### config.mk
export PLATFORM = ihp-sg13g2
export DESIGN_NAME = qif_synapse_driver
export DESIGN_NICKNAME = d
export VERILOG_FILES = /design/src/rtl/qif_synapse_driver.sv
export SDC_FILE = /design/constraint.sdc
export NUM_CORES = 1
export LEC_CHECK = 0
export BUFFER_PORTS_ARGS = -buffer_cell sg13g2_buf_2
export CAP_MARGIN = 20
export CORE_MARGIN = 22
export CORE_UTILIZATION = 41
export CTS_CLUSTER_DIAMETER = 50
export DETAILED_ROUTE_END_ITERATION = 16
export PLACE_DENSITY = 0.57
export SLEW_MARGIN = 20
export SYNTH_ARGS = -nofsm -noshare
export SYNTH_HDL_FRONTEND = slang
export SYNTH_SLANG_ARGS = --single-unit
export TNS_END_PERCENT = 50
### constraint.sdc
create_clock -name clk -period 4.2 [get_ports clk]
set_input_delay 0.42 -clock clk [delete_from_list [all_inputs] [get_ports clk]]
set_output_delay 0.42 -clock clk [all_outputs]
set_load 0.01 [all_outputs]
### src/rtl/qif_synapse_driver.sv
// Synaptic current source for the QIF neuron: four spike lines with programmable
// weights feed a saturating accumulator that decays exponentially on a prescaled tick.
module qif_synapse_driver #(
  parameter int unsigned DECAY_PERIOD = 16,
  parameter int unsigned DECAY_SHIFT  = 3,
  parameter int unsigned ACC_W        = 10
) (
  input  logic       clk,
  input  logic       rst_n,
  input  logic       ena,
  input  logic [3:0] spike_in,
  input  logic       w_we,
  input  logic [1:0] w_addr,
  input  logic [7:0] w_data,
  output logic [7:0] i_syn,
  output logic       i_syn_sat
);

  localparam int unsigned PS_W  = (DECAY_PERIOD > 1) ? $clog2(DECAY_PERIOD) : 1;
  localparam int unsigned SUM_W = ACC_W + 3;
  localparam logic [ACC_W-1:0] ACC_MAX = '1;
  localparam logic [PS_W-1:0]  PS_LAST = PS_W'(DECAY_PERIOD - 1);

  logic [ACC_W-1:0] acc_q, acc_d;
  logic [PS_W-1:0]  ps_q, ps_d;
  logic [3:0]       spike_prev_q, spike_prev_d;
  logic [7:0]       w_q [4];
  logic [7:0]       w_d [4];

  logic             tick;
  logic [3:0]       ev;
  logic [ACC_W-1:0] dec_amt;
  logic [ACC_W-1:0] dec_val;
  logic [SUM_W-1:0] sum;

  // Weight file update; a same-edge spike still sees the old weight in w_q.
  always_comb begin
    for (int k = 0; k < 4; k++) begin
      w_d[k] = w_q[k];
    end
    if (w_we) begin
      w_d[w_addr] = w_data;
    end
  end

  // Prescaler, edge detect, decay-then-add with saturation.
  always_comb begin
    spike_prev_d = spike_in;
    ev           = spike_in & ~spike_prev_q;
    tick         = ena && (ps_q == PS_LAST);
    ps_d         = ps_q;
    acc_d        = acc_q;
    dec_amt      = acc_q >> DECAY_SHIFT;
    dec_val      = acc_q;
    sum          = '0;

    // Force a minimum step of 1 so small values decay all the way to zero.
    if (tick && (acc_q != '0) && (dec_amt == '0)) begin
      dec_amt = ACC_W'(1);
    end
    if (tick) begin
      dec_val = acc_q - dec_amt;
    end

    sum = SUM_W'(dec_val);
    for (int k = 0; k < 4; k++) begin
      if (ev[k]) begin
        sum = sum + SUM_W'(w_q[k]);
      end
    end

    if (ena) begin
      ps_d  = (ps_q == PS_LAST) ? '0 : ps_q + PS_W'(1);
      acc_d = (sum > SUM_W'(ACC_MAX)) ? ACC_MAX : sum[ACC_W-1:0];
    end
  end

  // State registers; spike history updates even while disabled so held lines are not replayed.
  always_ff @(posedge clk or negedge rst_n) begin
    if (!rst_n) begin
      acc_q        <= '0;
      ps_q         <= '0;
      spike_prev_q <= '0;
      for (int k = 0; k < 4; k++) begin
        w_q[k] <= '0;
      end
    end else begin
      acc_q        <= acc_d;
      ps_q         <= ps_d;
      spike_prev_q <= spike_prev_d;
      for (int k = 0; k < 4; k++) begin
        w_q[k] <= w_d[k];
      end
    end
  end

  // Output clip to the neuron's 8-bit current range.
  always_comb begin
    i_syn_sat = (acc_q > ACC_W'(255));
    i_syn     = i_syn_sat ? 8'hFF : acc_q[7:0];
  end

endmodule
* Word-level counts from Yosys, hierarchy flattened *
Cells that the tools add are included.

operators by class
  add/sub/neg operators = 6
  $lt $le $gt $ge = 4
  equality and inequality tests = 1
  muxes and demuxes = 12
  bitwise logic cells = 3
  reduce and logical (&&, ||, !) cells = 6

operators by type and width
  cell                  number
  $add 13x8->13         3
  $mux 13               3
  $bwmux 32             1
  $mux 10               2
  $demux 8 s2           1
  $mux 8                2
  $gt 13x10->1 const B  1
  $add 10x8->11         1
  $mux 11               1
  $gt 10x8->1 const B   1
  $logic_not 10->1      1
  $reduce_bool 10->1    1
  $sub 10x10->10        1
  $mux 7                1
  $add 4x1->4 const B   1
  $and 4x4->4           1
  $eq 4x4->1 const B    1
  $logic_and 1x1->1     4
  $mux 4                1
  $not 4->4             1
  $ge 3x3->1 const B    1
  $lt 3x1->1 const B    1
  $not 2->3             1

word-level totals
  register bits = 50
  input port bits = 18

* Logic depth before layout (Yosys ltp) *
Gate-level depths: netlist (run 1).

  word-level depth = 17
  depth in mapped cells = 29
  gate-level depth less buffers = 21

* Least setup slack after synthesis (run 1) *
Ideal clock, no wire load.

  path type = input port to flip-flop
  start point = in ena
  end point = reg acc_q[7]
  library setup time = 0.123 ns
  arrival = 3.689 ns
  required time = 4.077 ns
  setup slack = 0.388 ns
  stages = 24
  path buffers = 3
  cell sequence = and4_1 > nand2_1 > nor3_2 > mux2_1 > a21oi_1 > nor4_1 > nor4_1 > mux2_1 > nor4_1 > xnor2_1 > buf_2 > a21o_1 > nand4_1 > a22oi_1 > or2_1 > buf_4 > a221oi_1 > or2_1 > a21o_2 > a221oi_1 > a221oi_1 > o21ai_1 > buf_4 > o21ai_1

between the ends
  longest elaborated chain between the ends = 16

ends and longest elaborated chain
  item                             line  RTL
  from (decl)                      10    input logic ena,
  $logic_and 1x1->1                50    tick = ena && (ps_q == PS_LAST);
  $logic_and 1x1->1 (2 in series)  58    if (tick && (acc_q != '0) && (dec_amt == '0)) begin
  $mux 7                           58
  $sub 10x10->10                   62    dec_val = acc_q - dec_amt;
  $mux 10                          61    if (tick) begin
  $add 10x8->11                    68    sum = sum + SUM_W'(w_q[k]);
  $mux 11                          67    if (ev[k]) begin
  $add 13x8->13                    68
  $mux 13                          67
  $add 13x8->13                    68
  $mux 13                          67
  $add 13x8->13                    68
  $mux 13                          67
  $gt 13x10->1                     74    acc_d = (sum > SUM_W'(ACC_MAX)) ? ACC_MAX : sum[ACC_W-1:0];
  $mux 10                          74
  to (signal assigned)             81    acc_q <= '0;
  to (signal assigned)             88    acc_q <= acc_d;
  to (decl)                        24    logic [ACC_W-1:0] acc_q, acc_d;

Parallel ways exist; a longest one is shown, timed or not.
A chain may end at the register's enable or synchronous reset.

* Final worst setup path (run 1) *
  start point = reg acc_q[9]
  end point = reg acc_q[7]

between the ends
  longest elaborated chain between the ends = 16

ends and longest elaborated chain
  item                             line
  $reduce_bool 10->1               58
  $logic_and 1x1->1 (2 in series)  58
  $mux 7                           58
  $sub 10x10->10                   62
  $mux 10 (*)                      61
  $add 10x8->11                    68
  $mux 11 (*)                      67
  $add 13x8->13                    68
  $mux 13 (*)                      67
  $add 13x8->13                    68
  $mux 13 (*)                      67
  $add 13x8->13                    68
  $mux 13 (*)                      67
  $gt 13x10->1                     74
  $mux 10 (*)                      74

Mark *: on every way between the ends. The rest lies on a longest branch, timed or not.

==> flow_summary.yaml, run 1 <==
status:
  status: "finished, final reports clean"
route:
  drt_iter0_markers: 367
  wl_metal2_um: 11160
  route.metal3.wl_um: 9868
  drc_errors: 0
  drt-total-wl_um: 22030
  wire_per_inst_um: 25.20
  firstDrtPassIters: 4
  vias: 5841
  viasPerCell: 6.683
  ant_nets: 0
  wl_metal4_um: 992
clocking:
  clock_latency_ns: 0.18
  cts_buffers: 9
  clk_pin_slew_ns: 0.03
  clock_path_buffers: 2
  cts_tree: "built"
  holdBufCountCts: 0
  clock_sinks: 50
  root_buffer: "buf_8"
  cts_max_level: 3
power_and_ir_drop:
  power_density_nw_per_um2: 312.2
  power.switching_uw: 1470
  intPower_uw: 1943
  p_leak_uw: 0.8637
  seqPwrFrac: 0.264
  vdd.ir_drop.worst_mv: 4.460
  power.total_uw: 3413
  clock_power_share: 0.089
  swShare: 0.4306
  combPwrFrac: 0.647
worst_setup_path:
  critPathMaxFanout: 8
  setup.worst_path.start_class: "flop"
  r2r_setup_slack_ns: 0.21
  end_kind: "flop"
  r2r_end: "acc_q[7]"
  path_class: "flop to flop"
  r2r_cells: 27
  worstPathRequired_ns: 4.26
  critPathArrivalTime_ns: 4.05
  r2r-start: "acc_q[9]"
worst_hold_path:
  hold_class: "flop to flop"
  holdPathEnd: "ps_q[2]"
  hp-start: "ps_q[2]"
  hold_depth: 1
sta:
  slew_viol_final: 0
  fin_crit_sh: 0.9499
  fmax_mhz: 250.6
  period_minus_slack_ns: 3.990
  setup_violations: 0
  hold_viol: 0
  max_slew_margin: 0.7706
  setup-tns-final_ns: 0
  fin_worst_skew_ns: 0.005447
  tightest_slew_ns: 0.5753
  drv_fanout: 0
  setup_ws_ns: 0.2103
global_route:
  grt_overflow: 0
  antenna_found_initial: 0
  grt_pass1_wl_um: 34590
  grt_max_degree: 9
  grt_pass1_vias: 5566
  grt.total_usage: 0.07329
synthesis:
  synth_fp_nets: 800
  yosysUniqueCellTypes: 38
  syn_inst: 782
  ys_seq_elements: 50
  synth_top_area_frac: 0.2459
  synthTopCellsByArea: "dfrbpq_1 (25%), mux2_1 (7.1%), nand2_1 (6.0%)"
  ys.flop_type: "dfrbpq_1"
  synth_seq_area_share: 0.2459
  synth_area_um2: 9963
  yosys.area.top_type: "dfrbpq_1"
  synth.yosys.warnings: 1
  avgSynthCellArea_um2: 12.74
placement:
  port_buffers: 26
  hpwl_um: 17250
  dpl_cell_area_um2: 10190
  pre_cts_ws_ns: -0.06198
  place_congestion: 0.4761
floorplan:
  num_tap_cells: 0
  io_pins: 27
  die_area_um2: 39950
  fp.dieH_um: 199.9
  dieWidth_um: 199.9
  rows: 41
  start_util: 0.4134
  coreArea_um2: 24100
cells_and_area:
  drive_above_1_share: 0.1121
  diodes: 0
  stdcell_area_um2: 10930
  syn_to_final_growth_pct: 9.725
  fill_cells: 1524
  final_cell_mix: "buf_1 (93), nand2_1 (81), o21ai_1 (58)"
  finalNetCount: 888
  final_common_cell: "buf_1"
flow_run:
  maxCapViolCount: 0
[synthesized netlist by cell type (27+ instances only)]
library cell  number
nand3_1           34
nor3_1            32
a21o_1            27
a21oi_1           36
nand2_1           83
nand4_1           29
dfrbpq_1          50
mux2_1            39
nor2_1            58
xnor2_1           38
o21ai_1           58
inv_1             33
buf_1             43
[what timing repair did]
item	in CTS	in global routing
endpoints found under the setup margin	0	10
gates resized for setup	0	37
setup buffers	0	37
endpoints found under the hold margin	0	0
[power by group through the flow]
stage	combinational, uW	clock (uW)	sequential [uW]
after CTS	2000	312	899
after detailed placement	1990	0	905
after floorplan	1680	0	841
after global routing	2430	330	915
final	2210	305	900
after global placement	1950	0	904
[registers in the layout (all words and copies together), names as in the netlist]
register      flops
acc_q            10
ps_q              4
spike_prev_q      4
w_q              32
[area by class of cell]
| type | instances | area (um2) | share of cell area |
|---|---|---|---|
| Inverter | 34 | 186.9 | 0.01710 |
| Clock inverter | 6 | 32.66 | 0.002988 |
| Sequential cell | 50 | 2453 | 0.2244 |
| Clock buffer | 9 | 212.3 | 0.01942 |
| Timing Repair Buffer | 146 | 1203 | 0.1100 |
| Multi-Input combinational cell | 629 | 6844 | 0.6261 |
[worst max-delay path by stage]
stage / start / to / slack (ns) / cells past startpoint
floorplan: ena / acc_q[7] / 0.39 / 24
global placement: ena / acc_q[4] / 0.009 / 27
detailed placement: ena / acc_q[7] / -0.06 / 25
CTS: acc_q[5] / acc_q[7] / 0.14 / 24
global route: acc_q[9] / acc_q[4] / -0.06 / 25
finish: acc_q[9] / acc_q[7] / 0.21 / 27
[metrics by stage]
step | utilization | hold slack [ns] | instances
finish | 0.4536 | 0.2965 | 874
global route | 0.4536 | 0.3146 | 874
CTS | 0.4329 | 0.2942 | 838
detailed placement | 0.4227 | 0.2845 | 823
global placement | 0.4227 | 0.2860 | 823
floorplan | - | 0.2693 | 782
[worst max-delay path, stage by stage, from the launching register on]
cell and delay [ns]:
dfrbpq_1 0.22, or4_1 0.23, nor4_2 0.18, a221oi_1 0.17, buf_1 0.11, xnor2_1 0.10, buf_1 0.11, a21oi_1 0.12
or2_1 0.14, a22oi_1 0.13, buf_1 0.11, nand4_1 0.16, nand4_1 0.10, a221oi_1 0.11, buf_2 0.13, or3_1 0.17
a221oi_1 0.14, a221oi_1 0.10, buf_2 0.13, nor4_1 0.18, a221oi_1 0.09, or2_1 0.14, a21o_2 0.16, a221oi_1 0.20
a221oi_1 0.12, o21ai_1 0.13, buf_4 0.14, o21ai_1 0.05
[logic make-up after synthesis]
kind of cell    count (synthesis)  synth area share
buf+inv                       103           0.08195
compound gates                151            0.1615
flops                          50            0.2459
mux                            40           0.07485
xor+xnor                       46           0.06702
simple gates                  392            0.3688
[metal layers]
| metal | track usage | part of all wire | up-vias |
|---|---|---|---|
| Metal1 | - | - | 2978 |
| Metal2 | 0.1833 | 0.51 | 2655 |
| Metal3 | 0.1166 | 0.45 | 206 |
| Metal4 | 0.0009019 | 0.045 | 2 |
| Metal5 | 0 | 0.00032 | - |
No activity file was read; power rests on OpenSTA's default activity.
==> run 2: changes to the inputs <==
- CORE_ASPECT_RATIO: default -> 0.7
==> run 2 against run 1 <==
Setup slack lost 0.085 ns. Flip-flop and latch count is the same. Power grew 2.7%. Wire length grew 8.7%. Maximum frequency shrank 2.1%. Critical path type is now input port to flop. Largest power group unchanged.
==> flow_summary.yaml, run 2 (same netlist as run 1, synthesis figures left out) <==
floorplan:
  fp.dieH_um: 174.4
  die_area_um2: 40170
  start_util: 0.4173
  num_tap_cells: 0
  rows: 34
  dieWidth_um: 230.3
  io_pins: 27
  coreArea_um2: 23870
sta:
  fin_crit_sh: 0.9703
  tightest_slew_ns: 0.6829
  setup_violations: 0
  fin_worst_skew_ns: 0.005588
  whs_ns: 0.3012
  hold_viol: 0
  fmax_mhz: 245.4
  max_slew_margin: 0.7277
  period_minus_slack_ns: 4.075
  slew_viol_final: 0
  drv_fanout: 0
clocking:
  clock_path_buffers: 2
  clk_pin_slew_ns: 0.03
  cts_buffers: 9
  root_buffer: "buf_8"
  holdBufCountCts: 0
  clock_sinks: 50
  cts_max_level: 3
  cts_tree: "built"
  clock_latency_ns: 0.18
route:
  drc_errors: 0
  firstDrtPassIters: 4
  drt_iter0_markers: 341
  viasPerCell: 6.734
  ant_nets: 0
  vias: 6007
  wire_per_inst_um: 26.84
  drt-total-wl_um: 23940
worst_setup_path:
  cp_top_family: "compound AO/OA/AOI/OAI gates"
  critPathMaxFanout: 8
  path_class: "input port to flop"
  critPathArrivalTime_ns: 4.13
  end_kind: "flop"
  cp_num_buf_inv: 9
  cpMostUsedCell: "a221oi_1"
  crit_slowest_cell: "a221oi_1"
  worstPathRequired_ns: 4.26
  setup.worst_path.start_class: "input port"
  slowest_delay_ns: 0.37
cells_and_area:
  stdcell_area_um2: 11090
  fill_cells: 1486
  syn_to_final_growth_pct: 11.35
  register_area_um2: 2459
  drive_above_1_share: 0.1143
  final_cell_mix: "buf_1 (110), nand2_1 (81), o21ai_1 (58)"
  diodes: 0
  finalNetCount: 906
  multi_input_area_um2: 6864
  fin_cells: 892
  biggestRegsByFlops: "w_q (32), acc_q (10)"
  max_flop_register: "w_q"
  largest_register_ffs: 32
  final_common_cell: "buf_1"
power_and_ir_drop:
  vdd.ir_drop.worst_mv: 4.215
  p_leak_uw: 0.8425
  power.total_uw: 3505
  power_density_nw_per_um2: 316.0
global_route:
  grt_pass1_wl_um: 35970
  grt_max_degree: 9
  grt_pass1_vias: 5686
  grt.total_usage: 0.07620
  grt_overflow: 0
  antenna_found_initial: 0
placement:
  dpl_cell_area_um2: 10250
  port_buffers: 26
  hpwl_um: 18610
  dp_cells: 827
  place_congestion: 0.4785
worst_hold_path:
  hold_class: "flop to flop"
status:
  status: "finished, final reports clean"
flow_run:
  maxCapViolCount: 0
-- run 2: cell types whose count changed in the layout (fill, tap and decap cells not counted), moves of 5 or more --
| cell | previous run | this run |
|---|---|---|
| buf_1 | 93 | 110 |
| nor3_1 | 23 | 29 |
| nor3_2 | 11 | 5 |
| nor4_1 | 17 | 12 |
| nor4_2 | 7 | 12 |
-- run 2: layer usage --
metal	GRT usage	vias up	wire length (um)
Metal1	-	3014	-
Metal2	0.1706	2778	11560
Metal3	0.1369	213	11370
Metal4	0.0001088	2	1003
Metal5	0	-	7
-- run 2: stage by stage --
step	utilization	setup WS, ns	TNS (ns)
after floorplan	-	0.3883	0
after global placement	0.4295	-0.003563	-0.006887
after detailed placement	0.4295	-0.09627	-0.7552
after CTS	0.4397	0.08893	0
after global routing	0.4647	-0.05176	-0.3070
final	0.4647	0.1249	0
-- run 2: area by class of cell --
class | instances | share of cell area
inverter | 34 | 0.01685
multi-input combinational | 629 | 0.6187
timing repair buffer | 164 | 0.1207
clock inverter | 6 | 0.002944
sequential | 50 | 0.2216
clock buffer | 9 | 0.01914
-- run 2: worst register-to-register path, delay by kind of cell (launching register included) --
family | cells | stage delay (ns)
muxes | 1 | 0.16
AOI/OAI and AO/OA | 11 | 1.41
DFF | 1 | 0.21
buffers and inverters | 7 | 0.82
and+or+nand+nor | 9 | 1.27
-- run 2: worst paths after layout --
kind | startpoint | to | slack [ns] | cells past startpoint
worst max-delay path | ena | acc_q[7] | 0.12 | 30
worst min-delay path | ps_q[2] | ps_q[2] | 0.30 | 1
worst max register to register | acc_q[8] | acc_q[7] | 0.20 | 28
worst min register to register | ps_q[2] | ps_q[2] | 0.30 | 1
max in group asynchronous | rst_n | w_q[11] | 3.14 | 3
min in group asynchronous | rst_n | w_q[29] | 0.47 | 1
-- run 2: repair_timing --
item,4_1_cts,5_1_grt
gates resized for setup,0,42
endpoints found under the hold margin,0,0
setup buffers,0,51
endpoints found under the setup margin,0,10
-- run 2: power by group --
group,internal (uW),switching (uW)
Sequential,804,101
Clock,162,133
Combinational,1020,1290
Total,1980,1520
==> run 3: changes to the inputs <==
- GPL_ROUTABILITY_DRIVEN: default -> 0
- clock period: 4.2 -> 5.25 ns (I/O delays scaled with it)
==> run 3 against run 2 <==
Via count down 5.8%. Clock skew up 0.0014 ns. Critical path depth down 7. Wire length fell by 5.8%. Sequential share of layout area is 1.9 points higher. Clock-buffer cell count unchanged. Combinational power is 33% lower. First-iteration DRC count up 7.3%. Sequential power fell by 20%. Global-route usage decreased by 0.13 points. Register-to-register slack better by 0.20 ns. Highest routed layer unchanged. Setup slack improved by 0.23 ns.
==> flow_summary.yaml, run 3 (same netlist as run 1, synthesis figures left out) <==
clocking:
  clock_latency_ns: 0.18
  cts_tree: "built"
  root_buffer: "buf_8"
  cts_buffers: 9
  postCtsSetupBuffers: 0
  cts_resized: 0
  holdBufCountCts: 0
  clock_sinks: 50
  clk_pin_slew_ns: 0.03
  clock_path_buffers: 2
  cts_max_level: 3
cells_and_area:
  syn_to_final_growth_pct: 2.222
  final_common_cell: "nand2_1"
  drive_above_1_share: 0.05714
  fill_cells: 1518
  largest_register_ffs: 32
  multi_input_area_um2: 6697
  diodes: 0
  biggestRegsByFlops: "w_q (32), acc_q (10)"
  register_area_um2: 2449
  max_flop_register: "w_q"
  final_cell_mix: "nand2_1 (83), nor2_1 (58), o21ai_1 (58)"
  finalNetCount: 819
worst_hold_path:
  hold_depth: 1
  hold_class: "flop to flop"
  hp-start: "ps_q[2]"
sta:
  rsz0062_at_grt: "false"
  fin_crit_sh: 0.9331
  slew_viol_final: 0
  tightest_slew_ns: 0.7011
  hold_viol: 0
  max_slew_margin: 0.7204
  setup_violations: 0
  setup-tns-final_ns: 0
  fmax_mhz: 204.1
  whs_ns: 0.2962
  period_minus_slack_ns: 4.899
  drv_fanout: 0
  fin_worst_skew_ns: 0.006997
worst_setup_path:
  critPathMaxFanout: 8
  path_class: "input port to flop"
  r2r_cells: 23
  critPathArrivalTime_ns: 4.95
  worstPathRequired_ns: 5.30
  setup.worst_path.start_class: "input port"
  r2r_setup_slack_ns: 0.40
  cp-startpoint: "ena"
  end_kind: "flop"
  r2r-start: "acc_q[7]"
placement:
  port_buffers: 26
  hpwl_um: 18290
flow_run:
  maxCapViolCount: 0
route:
  route.metal3.wl_um: 10820
  vias: 5658
  wl_metal4_um: 784
  wire_per_inst_um: 28.01
  viasPerCell: 7.029
  wl_metal2_um: 10920
  drc_errors: 0
  drt_iter0_markers: 366
  drt-total-wl_um: 22550
  firstDrtPassIters: 5
  ant_nets: 0
power_and_ir_drop:
  power.switching_uw: 1114
  intPower_uw: 1402
  swShare: 0.4425
  combPwrFrac: 0.617
  seqPwrFrac: 0.287
  clock_power_share: 0.096
  p_leak_uw: 0.8914
  vdd.ir_drop.worst_mv: 2.593
  power_density_nw_per_um2: 247.1
floorplan:
  die_area_um2: 40170
  num_tap_cells: 0
  io_pins: 27
  dieWidth_um: 230.3
  fp.dieH_um: 174.4
  coreArea_um2: 23870
  rows: 34
  start_util: 0.4173
global_route:
  antenna_found_initial: 0
  grt_max_degree: 9
  grt_pass1_wl_um: 35420
  grt_pass1_vias: 5477
  grt_overflow: 0
  grt.total_usage: 0.07487
status:
  status: "finished, final reports clean"
run 3: cell count changes in the layout (fill, tap and decap cells not counted), moves of 4 or more:
cell      previous run  this run
dfrbpq_1            45        50
nor4_2              12         2
buf_1              110        51
buf_2               48        26
nor4_1              12        22
buf_4                4         0
dfrbpq_2             5         0
run 3: worst paths after layout:
check	end
worst max-delay path	acc_q[5]
worst min-delay path	ps_q[2]
worst max register to register	acc_q[5]
worst min register to register	ps_q[2]
max in group asynchronous	spike_prev_q[0]
min in group asynchronous	acc_q[7]
run 3: worst max-delay path: stages:
cell	delay, ns
buf_2	0.07
and4_1	0.18
nand2_1	0.20
nor3_2	0.25
mux2_1	0.23
a21oi_1	0.17
nor4_1	0.08
nor4_1	0.40
a21o_1	0.22
nand4_1	0.16
a221oi_1	0.45
or3_1	0.28
a221oi_1	0.11
a221oi_1	0.35
nand2_1	0.17
a21o_1	0.18
o21ai_1	0.14
a21oi_2	0.12
a221oi_1	0.18
a221oi_1	0.13
o21ai_1	0.10
buf_1	0.18
nand2_1	0.09
run 3: area by class of cell:
class,count,share of cell area
clock buffer,9,0.02084
clock inverter,6,0.003207
inverter,34,0.01835
multi-input combinational,629,0.6576
sequential,50,0.2405
timing repair buffer,77,0.05950
run 3: per-layer routing:
metal | part of all wire | global-route usage | up-vias
Metal1 | - | - | 2839
Metal4 | 0.035 | 0.0002176 | 2
Metal3 | 0.48 | 0.1297 | 189
Metal2 | 0.48 | 0.1735 | 2628
Metal5 | 0.0011 | 0 | -
run 3: power by group through the flow:
stage	Combinational [uW]	Sequential, uW	Clock (uW)
2_1_floorplan	1340	673	0
3_3_place_gp	1470	725	0
3_5_place_dp	1520	727	0
4_1_cts	1530	722	249
5_1_grt	1700	735	264
6_report	1550	723	242
run 3: stage by stage:
step / setup slack [ns] / instance area (um2) / instances / total power [uW] / util
global placement: 0.4082 / 9939 / 790 / 2198 / 0.4163
global route: 0.06355 / 10180 / 805 / 2695 / 0.4266
finish: 0.3513 / 10180 / 805 / 2517 / 0.4266
floorplan: 1.333 / 9963 / 782 / 2016 / -
CTS: 0.4230 / 10180 / 805 / 2503 / 0.4266
detailed placement: 0.2469 / 9939 / 790 / 2249 / 0.4163
